--- config.mk ---
export PLATFORM = asap7
export DESIGN_NAME = cell_selftest_ctrl
export DESIGN_NICKNAME = d
export VERILOG_FILES = /design/src/rtl/cell_selftest_ctrl.sv
export SDC_FILE = /design/constraint.sdc
export NUM_CORES = 1
export LEC_CHECK = 0
export BUFFER_PORTS_ARGS = -buffer_cell BUFx3_ASAP7_75t_R
export CAP_MARGIN = 20
export CORE_MARGIN = 1
export CORE_UTILIZATION = 40
export CORNER = TC
export DETAILED_ROUTE_END_ITERATION = 8
export MAX_ROUTING_LAYER = M5
export PLACE_DENSITY = 0.59
export SLEW_MARGIN = 20
export SYNTH_ARGS = -nofsm -noshare
export SYNTH_HDL_FRONTEND = slang
export SYNTH_SLANG_ARGS = --single-unit
--- constraint.sdc ---
# times in ps, capacitances in fF
create_clock -name clk -period 340 [get_ports clk]
set_clock_uncertainty 10 [all_clocks]
set_input_delay 34 -clock clk [delete_from_list [all_inputs] [get_ports clk]]
set_output_delay 34 -clock clk [all_outputs]
set_load 3 [all_outputs]
--- src/rtl/cell_selftest_ctrl.sv ---
// BIST sequencer for the primitive cell bank: 8 vectors, golden compare, sticky results.
// Optional first-fail capture ports under `define FIRST_FAIL_CAPTURE_EN.
module cell_selftest_ctrl #(
  parameter int SETTLE = 1,
  parameter int ERR_W  = 8
) (
  input  logic             clk,
  input  logic             rst_n,
  input  logic             start,
  output logic             stim_a,
  output logic             stim_b,
  output logic             stim_sel,
  input  logic [7:0]       cell_out,
  output logic             busy,
  output logic             done,
  output logic             pass,
  output logic [7:0]       fail_mask,
  output logic [ERR_W-1:0] err_cnt
`ifdef FIRST_FAIL_CAPTURE_EN
  ,
  output logic             first_fail_valid,
  output logic [2:0]       first_fail_vec
`endif
);

  localparam logic [2:0] S_IDLE   = 3'd0;
  localparam logic [2:0] S_LOAD   = 3'd1;
  localparam logic [2:0] S_SETTLE = 3'd2;
  localparam logic [2:0] S_CHECK  = 3'd3;
  localparam logic [2:0] S_DONE   = 3'd4;

  localparam logic [3:0]       SET_C   = 4'(SETTLE);
  localparam logic [ERR_W-1:0] ERR_MAX = {ERR_W{1'b1}};

  logic [2:0] state;
  logic [2:0] v;
  logic [3:0] cnt;
  logic [7:0] gold;
  logic [7:0] m;
  logic       is_idle;
  logic       is_load;
  logic       is_settle;
  logic       is_check;
  logic       is_done;
  logic       launch;
  logic       va;
  logic       vb;
  logic       vs;

  assign va = v[0];
  assign vb = v[1];
  assign vs = v[2];

  // bit order matches cell_out: notq q mux not nand xor or and
  assign gold = {~va, va, (vs ? va : vb), ~va,
                 ~(va & vb), va ^ vb, va | vb, va & vb};
  assign m = cell_out ^ gold;

  assign is_idle   = (state == S_IDLE);
  assign is_load   = (state == S_LOAD);
  assign is_settle = (state == S_SETTLE);
  assign is_check  = (state == S_CHECK);
  assign is_done   = (state == S_DONE);

  // DONE shows done for one cycle before a new start is accepted
  assign launch = start & (is_idle | (is_done & done));

  assign pass = done & ~(|fail_mask);

  always_ff @(posedge clk or negedge rst_n) begin
    if (!rst_n) begin
      state     <= S_IDLE;
      v         <= 3'd0;
      cnt       <= 4'd0;
      stim_a    <= 1'b0;
      stim_b    <= 1'b0;
      stim_sel  <= 1'b0;
      busy      <= 1'b0;
      done      <= 1'b0;
      fail_mask <= 8'h00;
      err_cnt   <= '0;
    end else begin
      unique case (1'b1)
        is_idle, is_done: begin
          if (is_done && !done) begin
            done <= 1'b1;
          end else if (launch) begin
            fail_mask <= 8'h00;
            err_cnt   <= '0;
            v         <= 3'd0;
            busy      <= 1'b1;
            done      <= 1'b0;
            state     <= S_LOAD;
          end
        end
        is_load: begin
          stim_a   <= va;
          stim_b   <= vb;
          stim_sel <= vs;
          cnt      <= SET_C;
          state    <= S_SETTLE;
        end
        is_settle: begin
          cnt <= cnt - 4'd1;
          if (cnt <= 4'd1) state <= S_CHECK;
        end
        is_check: begin
          fail_mask <= fail_mask | m;
          if ((|m) && (err_cnt != ERR_MAX))
            err_cnt <= err_cnt + 1'b1;
          if (v == 3'd7) begin
            busy  <= 1'b0;
            state <= S_DONE;
          end else begin
            v     <= v + 3'd1;
            state <= S_LOAD;
          end
        end
        default: state <= S_IDLE;
      endcase
    end
  end

`ifdef FIRST_FAIL_CAPTURE_EN
  always_ff @(posedge clk or negedge rst_n) begin
    if (!rst_n) begin
      first_fail_valid <= 1'b0;
      first_fail_vec   <= 3'd0;
    end else if (launch && !(is_done && !done)) begin
      first_fail_valid <= 1'b0;
      first_fail_vec   <= 3'd0;
    end else if (is_check && (|m) && !first_fail_valid) begin
      first_fail_valid <= 1'b1;
      first_fail_vec   <= v;
    end
  end
`else
  // first-fail capture not built
`endif

endmodule

# Yosys cells after proc, flatten, opt, wreduce, memory -nomap -nowiden
# Index checks and enable logic that the tools add are counted.
# W data, S select, Z words.
[classes]
order_cmp = 1
add_sub_neg = 3
bitwise_logic = 12
n_mux = 22
reduce_logical = 16
eq_ne = 12
[op_table]
columns = ["op", "n"]
rows = [
  ["$pmux W8 S2", 2],
  ["$mux W8", 3],
  ["$mux W3", 7],
  ["$reduce_or A8 Y1", 2],
  ["$pmux W3 S4", 1],
  ["$reduce_and A4 Y1", 3],
  ["$add A8 B1 Y8 const B", 1],
  ["$ne A8 B8 Y1 const B", 1],
  ["$or A8 B8 Y8", 1],
  ["$pmux W4 S2", 1],
  ["$xor A8 B8 Y8", 1],
  ["$eq A3 B2 Y1 const B", 2],
  ["$eq A3 B3 Y1 const B", 2],
  ["$mux W1", 6],
  ["$ne A2 B1 Y1 const B", 3],
  ["$ne A2 B2 Y1 const B", 3],
  ["$pmux W3 S2", 1],
  ["$reduce_and A3 Y1", 2],
  ["$reduce_bool A2 Y1", 3],
  ["$and A1 B1 Y1", 4],
  ["$le A4 B1 Y1 const B", 1],
  ["$sub A4 B1 Y4 const B", 1],
  ["$add A3 B1 Y3 const B", 1],
  ["$eq A3 B1 Y1 const B", 1],
  ["9 further kinds", 13],
]
[totals]
reg_bits = 31

# Logic depth before layout (Yosys ltp)
# Gate-level depths: netlist of run 1.
[logic_depth]
depth_word = 7
ltp_mapped = 7

# Least setup slack after synthesis of run 1
# Ideal clock, no wire load.
[synth_path]
path_kind = "reg-to-reg"
from = "register err_cnt[0]"
to = "register err_cnt[6]"
t_arrival_ps = 290.4
t_required_ps = 321.4
setup_time_ps = 8.6
path_buffers = 0
path_slack_ps = 30.9
period_less_slack_ps = 309.1
stages_incl_launch_ff = 7
cell_sequence = "DFFASRHQNx1 OR4x2 OR4x1 OA21x2 OA31x2 AND3x1 AO221x2"
[synth_via]
elab_chain_len = 4
word_cells_on_any_way = 7
cone_classes = "add/sub: 1; eq/ne: 2; mux: 2; reduce/logical: 2"
[synth_rtl]
columns = ["element", "line_no", "text"]
rows = [
  ["from (decl)", "18", "output logic [ERR_W-1:0] err_cnt"],
  ["from (signal assigned)", "110", "err_cnt <= err_cnt + 1'b1;"],
  ["parallel branches: the longest is 4 deep, another holds $add A8 B1 Y8", "n/a", ""],
]
# Parallel ways; which one is timed is not known. The select of a mux whose other input is x is not followed.
# A chain may end at the register's enable or synchronous reset.

# Worst setup path after layout of run 1
[layout_path]
from = "register err_cnt[2]"
to = "register err_cnt[1]"
[layout_via]
elab_chain_len = 4
[layout_rtl]
columns = ["element", "line_no", "text"]
rows = [
  ["$ne A8 B8 Y1", "109", "if ((|m) && (err_cnt != ERR_MAX))"],
  ["$logic_and A1 B1 Y1", "109", ""],
  ["$ne A2 B1 Y1 (no line)", "n/a", ""],
  ["$reduce_and A4 Y1 (no line)", "n/a", ""],
]
# No other way between the ends.

==> results of run 1 <==
==> synthesized netlist by cell type, drive strengths merged <==
cell / n / area (um2)
AND2: 12 / 1.050
AND3: 13 / 1.137
AND4: 7 / 0.7144
AO21: 18 / 1.575
AO22: 1 / 0.1312
AO221: 3 / 0.4811
AO31: 1 / 0.2333
AO32: 4 / 0.4666
AOI21: 2 / 0.2333
AOI211: 2 / 0.3499
BUF: 6 / 0.4374
DFFASRHQN: 31 / 11.75
INV: 32 / 1.414
NAND2: 8 / 0.6998
NOR2: 6 / 0.5249
NOR3: 2 / 0.3208
OA21: 8 / 0.8165
OA31: 1 / 0.2187
OAI21: 4 / 0.4666
OAI22: 1 / 0.1458
OR2: 5 / 0.4374
OR3: 5 / 0.4374
OR4: 3 / 0.3208
TIEHI: 1 / 0.04374
XNOR2: 9 / 1.443
XOR2: 3 / 0.4811
==> power by group <==
group          switching (uW)  internal (uW)
combinational             153            165
sequential               35.6            144
clock                    38.5           38.2
total                     227            348
==> cell families after synthesis <==
group	share of synthesized area, %
AOI/OAI and AO/OA	19.44
buffers and inverters	7.032
DFF	44.63
and+or+nand+nor	21.43
other	0.1661
xor gates and xnor gates	7.309
==> tightest hold or removal path: stages <==
cell and delay [ps]:
BUFx2 14, BUFx3 16, AND3x1 25, OAI21x1 9
==> routing by layer <==
layer	routed length [um]	global-route usage, %	up-vias
M2	229	16.22	1038
M3	227	11.79	76
M6	0	-	0
M1	-	-	746
M4	35	2.271	18
M5	16	2.198	0
M7	0	-	-
==> sequential cells by signal, summed over array words and instances, names as in the netlist <==
| register | flops |
|---|---|
| done | 1 |
| cnt | 4 |
| err_cnt | 8 |
| stim_b | 1 |
| v | 3 |
| fail_mask | 8 |
| state | 3 |
| stim_a | 1 |
| stim_sel | 1 |
| busy | 1 |
==> stage by stage <==
stage	power [uW]	area [um2]	setup WS, ps
finish	574.7	33.43	30.86
floorplan	429.3	27.64	30.92
global route	598.8	33.43	24.70
global placement	501.3	32.40	37.18
CTS	578.6	33.43	32.63
detailed placement	502.4	32.40	33.92
==> worst paths after layout <==
path | from | endpoint | slack (ps)
worst max-delay path | err_cnt[2] | err_cnt[1] | 31
worst min-delay path | start | done | 16
worst max register to register | err_cnt[2] | err_cnt[1] | 31
worst min register to register | done | done | 45
max in group asynchronous | rst_n | fail_mask[4] | 264
min in group asynchronous | rst_n | state[1] | 21
==> timing repair <==
item | CTS | global route
hold buffers | 3 | 0
setup buffers | 0 | 0
endpoints found under the hold margin | 32 | 0
setup endpoints to repair | 0 | 0
==> final cells by class <==
cell class,instances,area [um2]
inverters,32,1.414
clock buffers,7,0.7436
tie cells,31,1.356
multi-input cells,118,12.68
repair buffers,43,3.718
flip-flops and latches,31,11.75
clock inverters,1,0.07290
well taps,58,1.691
fillers,371,29.57
==> metrics.yaml, run 1 <==
synthesis:
  ys_ff_latch: 31
  ys_types: 28
  postSynthCellCount: 188
  avgSynthCellArea_um2: 0.1401
  syn_area_um2: 26.33
  yosysWarnings: 1
  yosysSeqAreaShare_pct: 44.63
global_route:
  grt-ovfl-total: 0
  grt_pass1_wl_um: 836
  grt_pass1_vias: 1812
  grt_max_degree: 32
  grt_use_total_pct: 8.603
clocking:
  cts_num_sinks: 31
  cts_tree: "built"
  clock_latency_ps: 52
  path_clk_slew_ps: 34
  cts_resized: 0
  cts-root-buf: "BUFx2"
  clockBufferDepth: 2
  cts_buffers: 5
  htreeDepth: 2
setup_path:
  cp.required_ps: 380
  crit_buf_inv: 0
  cpPeakStageDelay_ps: 78
  crit_fanout: 10
  startpoint_type: "flip-flop"
  cp_slowest_cell: "DFFASRHQNx1"
  crit_arrival_ps: 349
  reg2reg_depth: 6
  crit_chain: "OR4x2 > OR4x1 > OA21x2 > OA31x2 > AND3x1 > AO221x2"
  critPathKind: "reg -> reg"
  worst-path-stages: 6
  crit_path_end_kind: "flip-flop"
  crit_family: "simple AND/OR/NAND/NOR gates"
timing:
  timing.hold.ws_ps: 15.87
  rsz0062_at_grt: "false"
  fmax_ghz: 3.235
  fin_crit_ps: 309.1
  period_share_pct: 90.92
  worst_slew_pin_slew_ps: 136.4
  hold_viol_final: 0
  setup_viol: 0
  slew_viol_final: 0
  tns_ps: 0
  max-slew-margin-rel_pct: 57.36
placement:
  gp_congestion: 0.5687
  dp_hpwl_um: 390.4
  dp.cells: 310
  port_buffers: 32
power:
  ir_drop_v: 0.003224
  p_leak_uw: 0.02386
  powerDensity_mw_per_mm2: 17190
final_layout:
  layout_commonest_cell: "BUFx3"
  mostFrequentLayoutCells: "BUFx3, INVx1, DFFASRHQNx1, TIEHIx1, AO21x1"
  antenna_cells: 0
  finalNonFillerCells: 321
  nets: 273
  drive_gt1_share_pct: 36.12
  final_util_pct: 53.07
  area_growth_pct: 26.97
routing:
  vias: 1878
  drt_iter0_markers: 27
  viasPerCell: 5.850
  dr.pass1.iters: 4
  wirelength_um: 508
  wl_per_cell_um: 1.583
  drc_errors: 0
  ant_nets: 0
floorplan:
  initial_utilization_pct: 41.80
  dieArea_um2: 102.3
  core_area_um2: 63.00
  die_width_um: 10.11
  chipHeight_um: 10.11
  rows: 29
  num_io_pins: 33
hold_path:
  hold_depth: 4
  hp-class: "in -> reg"
run_status:
  outcome: "complete, no violations"
flow_run:
  maxCapViolCount: 0
Power figures use the tool's default switching activity.
==> inputs of run 2 (changes only) <==
--- a/config.mk
+++ b/config.mk
@@ -12,7 +12,7 @@
 export CORNER = TC
 export DETAILED_ROUTE_END_ITERATION = 8
 export MAX_ROUTING_LAYER = M5
-export PLACE_DENSITY = 0.59
+export PLACE_DENSITY = 0.62
 export SLEW_MARGIN = 20
 export SYNTH_ARGS = -nofsm -noshare
 export SYNTH_HDL_FRONTEND = slang
==> constraint.sdc (replaced) <==
# times in ps, capacitances in fF
create_clock -name clk -period 270 [get_ports clk]
set_clock_uncertainty 10 [all_clocks]
set_input_delay 27 -clock clk [delete_from_list [all_inputs] [get_ports clk]]
set_output_delay 27 -clock clk [all_outputs]
set_load 3 [all_outputs]
==> run 2 against run 1 <==
The run now ends with negative setup slack unresolved. Wire length rose by 5.5%. Combinational power rose by 49%. Die area did not move. Clock-buffer cell count rose by 1. Largest power group unchanged. Sequential share of layout area fell by 2.3 points. Non-clock buffer count rose by 23. Register-to-register slack got worse by 49 ps. Fmax rose by 7.3%. First-iteration DRC count rose by 110%. Cell area rose by 6.9%. Worst hold slack got worse by 4.2 ps.
==> metrics.yaml, run 2 (synthesized netlist as in run 1, its figures left out) <==
setup_path:
  cp.required_ps: 305  # was 380 ps
  critPathKind: "reg -> reg"  # unchanged
  crit_family: "simple AND/OR/NAND/NOR gates"  # unchanged
  cp_slowest_cell: "DFFASRHQNx1"  # unchanged
  startpoint_type: "flip-flop"  # unchanged
  crit_chain: "OR4x2 > OR4x1 > OA21x2 > OA31x2 > AND3x1 > AO221x2"  # unchanged
  crit_arrival_ps: 323  # was 349 ps
  crit_path_end_kind: "flip-flop"  # unchanged
  r2r_setup_slack_ps: -18  # was 31 ps
  crit_fanout: 5  # was 10
  cpPeakStageDelay_ps: 65  # was 78 ps
  crit_buf_inv: 0  # unchanged
final_layout:
  reg.largest.list: "err_cnt: 8 flops, fail_mask: 8 flops, cnt: 4 flops"  # unchanged
  finalNonFillerCells: 345  # was 321
  multi_input_area_um2: 12.96  # was 12.68 um2
  drive_gt1_share_pct: 41.46  # was 36.12%
  antenna_cells: 0  # unchanged
  nets: 297  # was 273
  layout_commonest_cell: "BUFx3"  # unchanged
  seqCellArea_um2: 11.75  # unchanged
  nFillCells: 352  # was 371
  mostFrequentLayoutCells: "BUFx3, INVx1, DFFASRHQNx1, TIEHIx1, AO21x1"  # unchanged
  area_growth_pct: 35.72  # was 26.97%
  final_area_um2: 35.74  # was 33.43 um2
  final_util_pct: 56.72  # was 53.07%
clocking:
  cts_buffers: 5  # unchanged
  cts-root-buf: "BUFx2"  # unchanged
  cts_num_sinks: 31  # unchanged
  path_clk_slew_ps: 30  # was 34 ps
  clock_latency_ps: 50  # was 52 ps
  htreeDepth: 2  # unchanged
  cts_tree: "built"  # unchanged
  clockBufferDepth: 2  # unchanged
  cts_resized: 0  # unchanged
timing:
  max-slew-margin-rel_pct: 56.03  # was 57.36%
  fmax_ghz: 3.469  # was 3.235 GHz
  setup_viol: 7  # was 0
  slew_viol_final: 0  # unchanged
  worst_slew_pin_slew_ps: 140.7  # was 136.4 ps
  fin_crit_ps: 288.2  # was 309.1 ps
  hold_viol_final: 0  # unchanged
  layout_setup_ws_ps: -18.24  # was 30.86 ps
  rsz0062_at_grt: "true"  # was false
  timing.hold.ws_ps: 11.69  # was 15.87 ps
  period_share_pct: 106.8  # was 90.92%
routing:
  wl_per_cell_um: 1.554  # was 1.583 um
  wl_m4_um: 35  # unchanged
  routed.top_layer: "M5"  # unchanged
  dr.pass1.iters: 3  # was 4
  wirelength_um: 536  # was 508 um
  wl_m3_um: 251  # was 227 um
  wirelength_m2_um: 226  # was 229 um
  drc_errors: 0  # unchanged
  viasPerCell: 5.928  # was 5.850
  ant_nets: 0  # unchanged
  drt_iter0_markers: 57  # was 27
  vias: 2045  # was 1878
placement:
  port_buffers: 32  # unchanged
  gp_congestion: 0.5831  # was 0.5687
  dp_hpwl_um: 407.2  # was 390.4 um
  post-place-ws_ps: -18.72  # was 33.92 ps
  place_area_um2: 34.15  # was 32.40 um2
  dp.cells: 328  # was 310
power:
  powerDensity_mw_per_mm2: 21610  # was 17190 mW/mm2
  power.clock.fraction_pct: 11.3  # was 13.3%
  p_leak_uw: 0.02796  # was 0.02386 uW
  p_int_uw: 475.0  # was 347.6 uW
  power_frac_seq_pct: 27.3  # was 31.3%
  swShare_pct: 38.50  # was 39.52%
  ir_drop_v: 0.004319  # was 0.003224 V
  power.share.combinational_pct: 61.4  # was 55.3%
  p_sw_uw: 297.3  # was 227.1 uW
global_route:
  grt_use_total_pct: 8.907  # was 8.603%
  grt_pass1_vias: 1918  # was 1812
  grt-ovfl-total: 0  # unchanged
  grt_pass1_wl_um: 870  # was 836 um
  grt_max_degree: 32  # unchanged
hold_path:
  hp-class: "in -> reg"  # unchanged
run_status:
  violations: "negative setup slack"
  outcome: "complete, but fails checks"  # was complete, no violations
floorplan:
  chipHeight_um: 10.11  # unchanged
  num_io_pins: 33  # unchanged
  dieArea_um2: 102.3  # unchanged
  die_width_um: 10.11  # unchanged
  core_area_um2: 63.00  # unchanged
  initial_utilization_pct: 41.80  # unchanged
  rows: 29  # unchanged
flow_run:
  maxCapViolCount: 0  # unchanged
-- run 2: cell count changes in the layout (fill, tap and decap cells not counted), sizes merged --
cell and change:
BUF +24, INV -1, OA31 +1
-- run 2: path summary, 6_finish.rpt --
| path | startpoint | endpoint | cells past startpoint |
|---|---|---|---|
| min | start | done | 4 |
| max reg2reg | err_cnt[3] | err_cnt[6] | 6 |
| max | err_cnt[3] | err_cnt[6] | 6 |
| min in group asynchronous | rst_n | stim_b | 3 |
| max in group asynchronous | rst_n | err_cnt[0] | 3 |
| min reg2reg | done | done | 1 |
-- run 2: power by group through the flow --
| stage | Combinational (uW) | Clock [uW] | Sequential [uW] |
|---|---|---|---|
| 3_5_place_dp | 461 | 0 | 216 |
| 6_report | 474 | 87.1 | 211 |
| 5_1_grt | 495 | 93.1 | 215 |
| 2_1_floorplan | 324 | 0 | 219 |
| 3_3_place_gp | 460 | 0 | 215 |
| 4_1_cts | 474 | 89.2 | 212 |
-- run 2: per-stage QoR --
stage / TNS, ps / total power, uW
after floorplan: -209.6 / 543.1
after global placement: -61.31 / 675.5
after detailed placement: -84.28 / 676.6
after CTS: -76.27 / 774.6
after global routing: -103.0 / 802.9
final: -66.99 / 772.4
-- run 2: per-layer routing --
metal	global-route usage, %	up-vias
M7	-	-
M6	-	0
M5	2.663	0
M4	1.582	23
M3	13.29	99
M2	15.86	1126
M1	-	797
-- run 2: final cells by class --
type	count	share of cell area, %
multi-input combinational	119	36.27
sequential	31	32.88
timing repair buffer	66	16.36
tap	58	4.733
inverter	32	3.958
tie	31	3.794
clock buffer	8	1.999
-- run 2: worst min-delay path, cell delays in order --
cell,delay [ps]
BUFx2,13
BUFx3,16
AND3x1,25
OAI21x1,10
-- run 2: what timing repair did --
action | CTS | global route
hold buffers | 3 | 0
pin swaps | 10 | 0
hold endpoints to repair | 32 | 0
setup endpoints to repair | 7 | 7
cloned | 1 | 0
setup buffers | 3 | 2
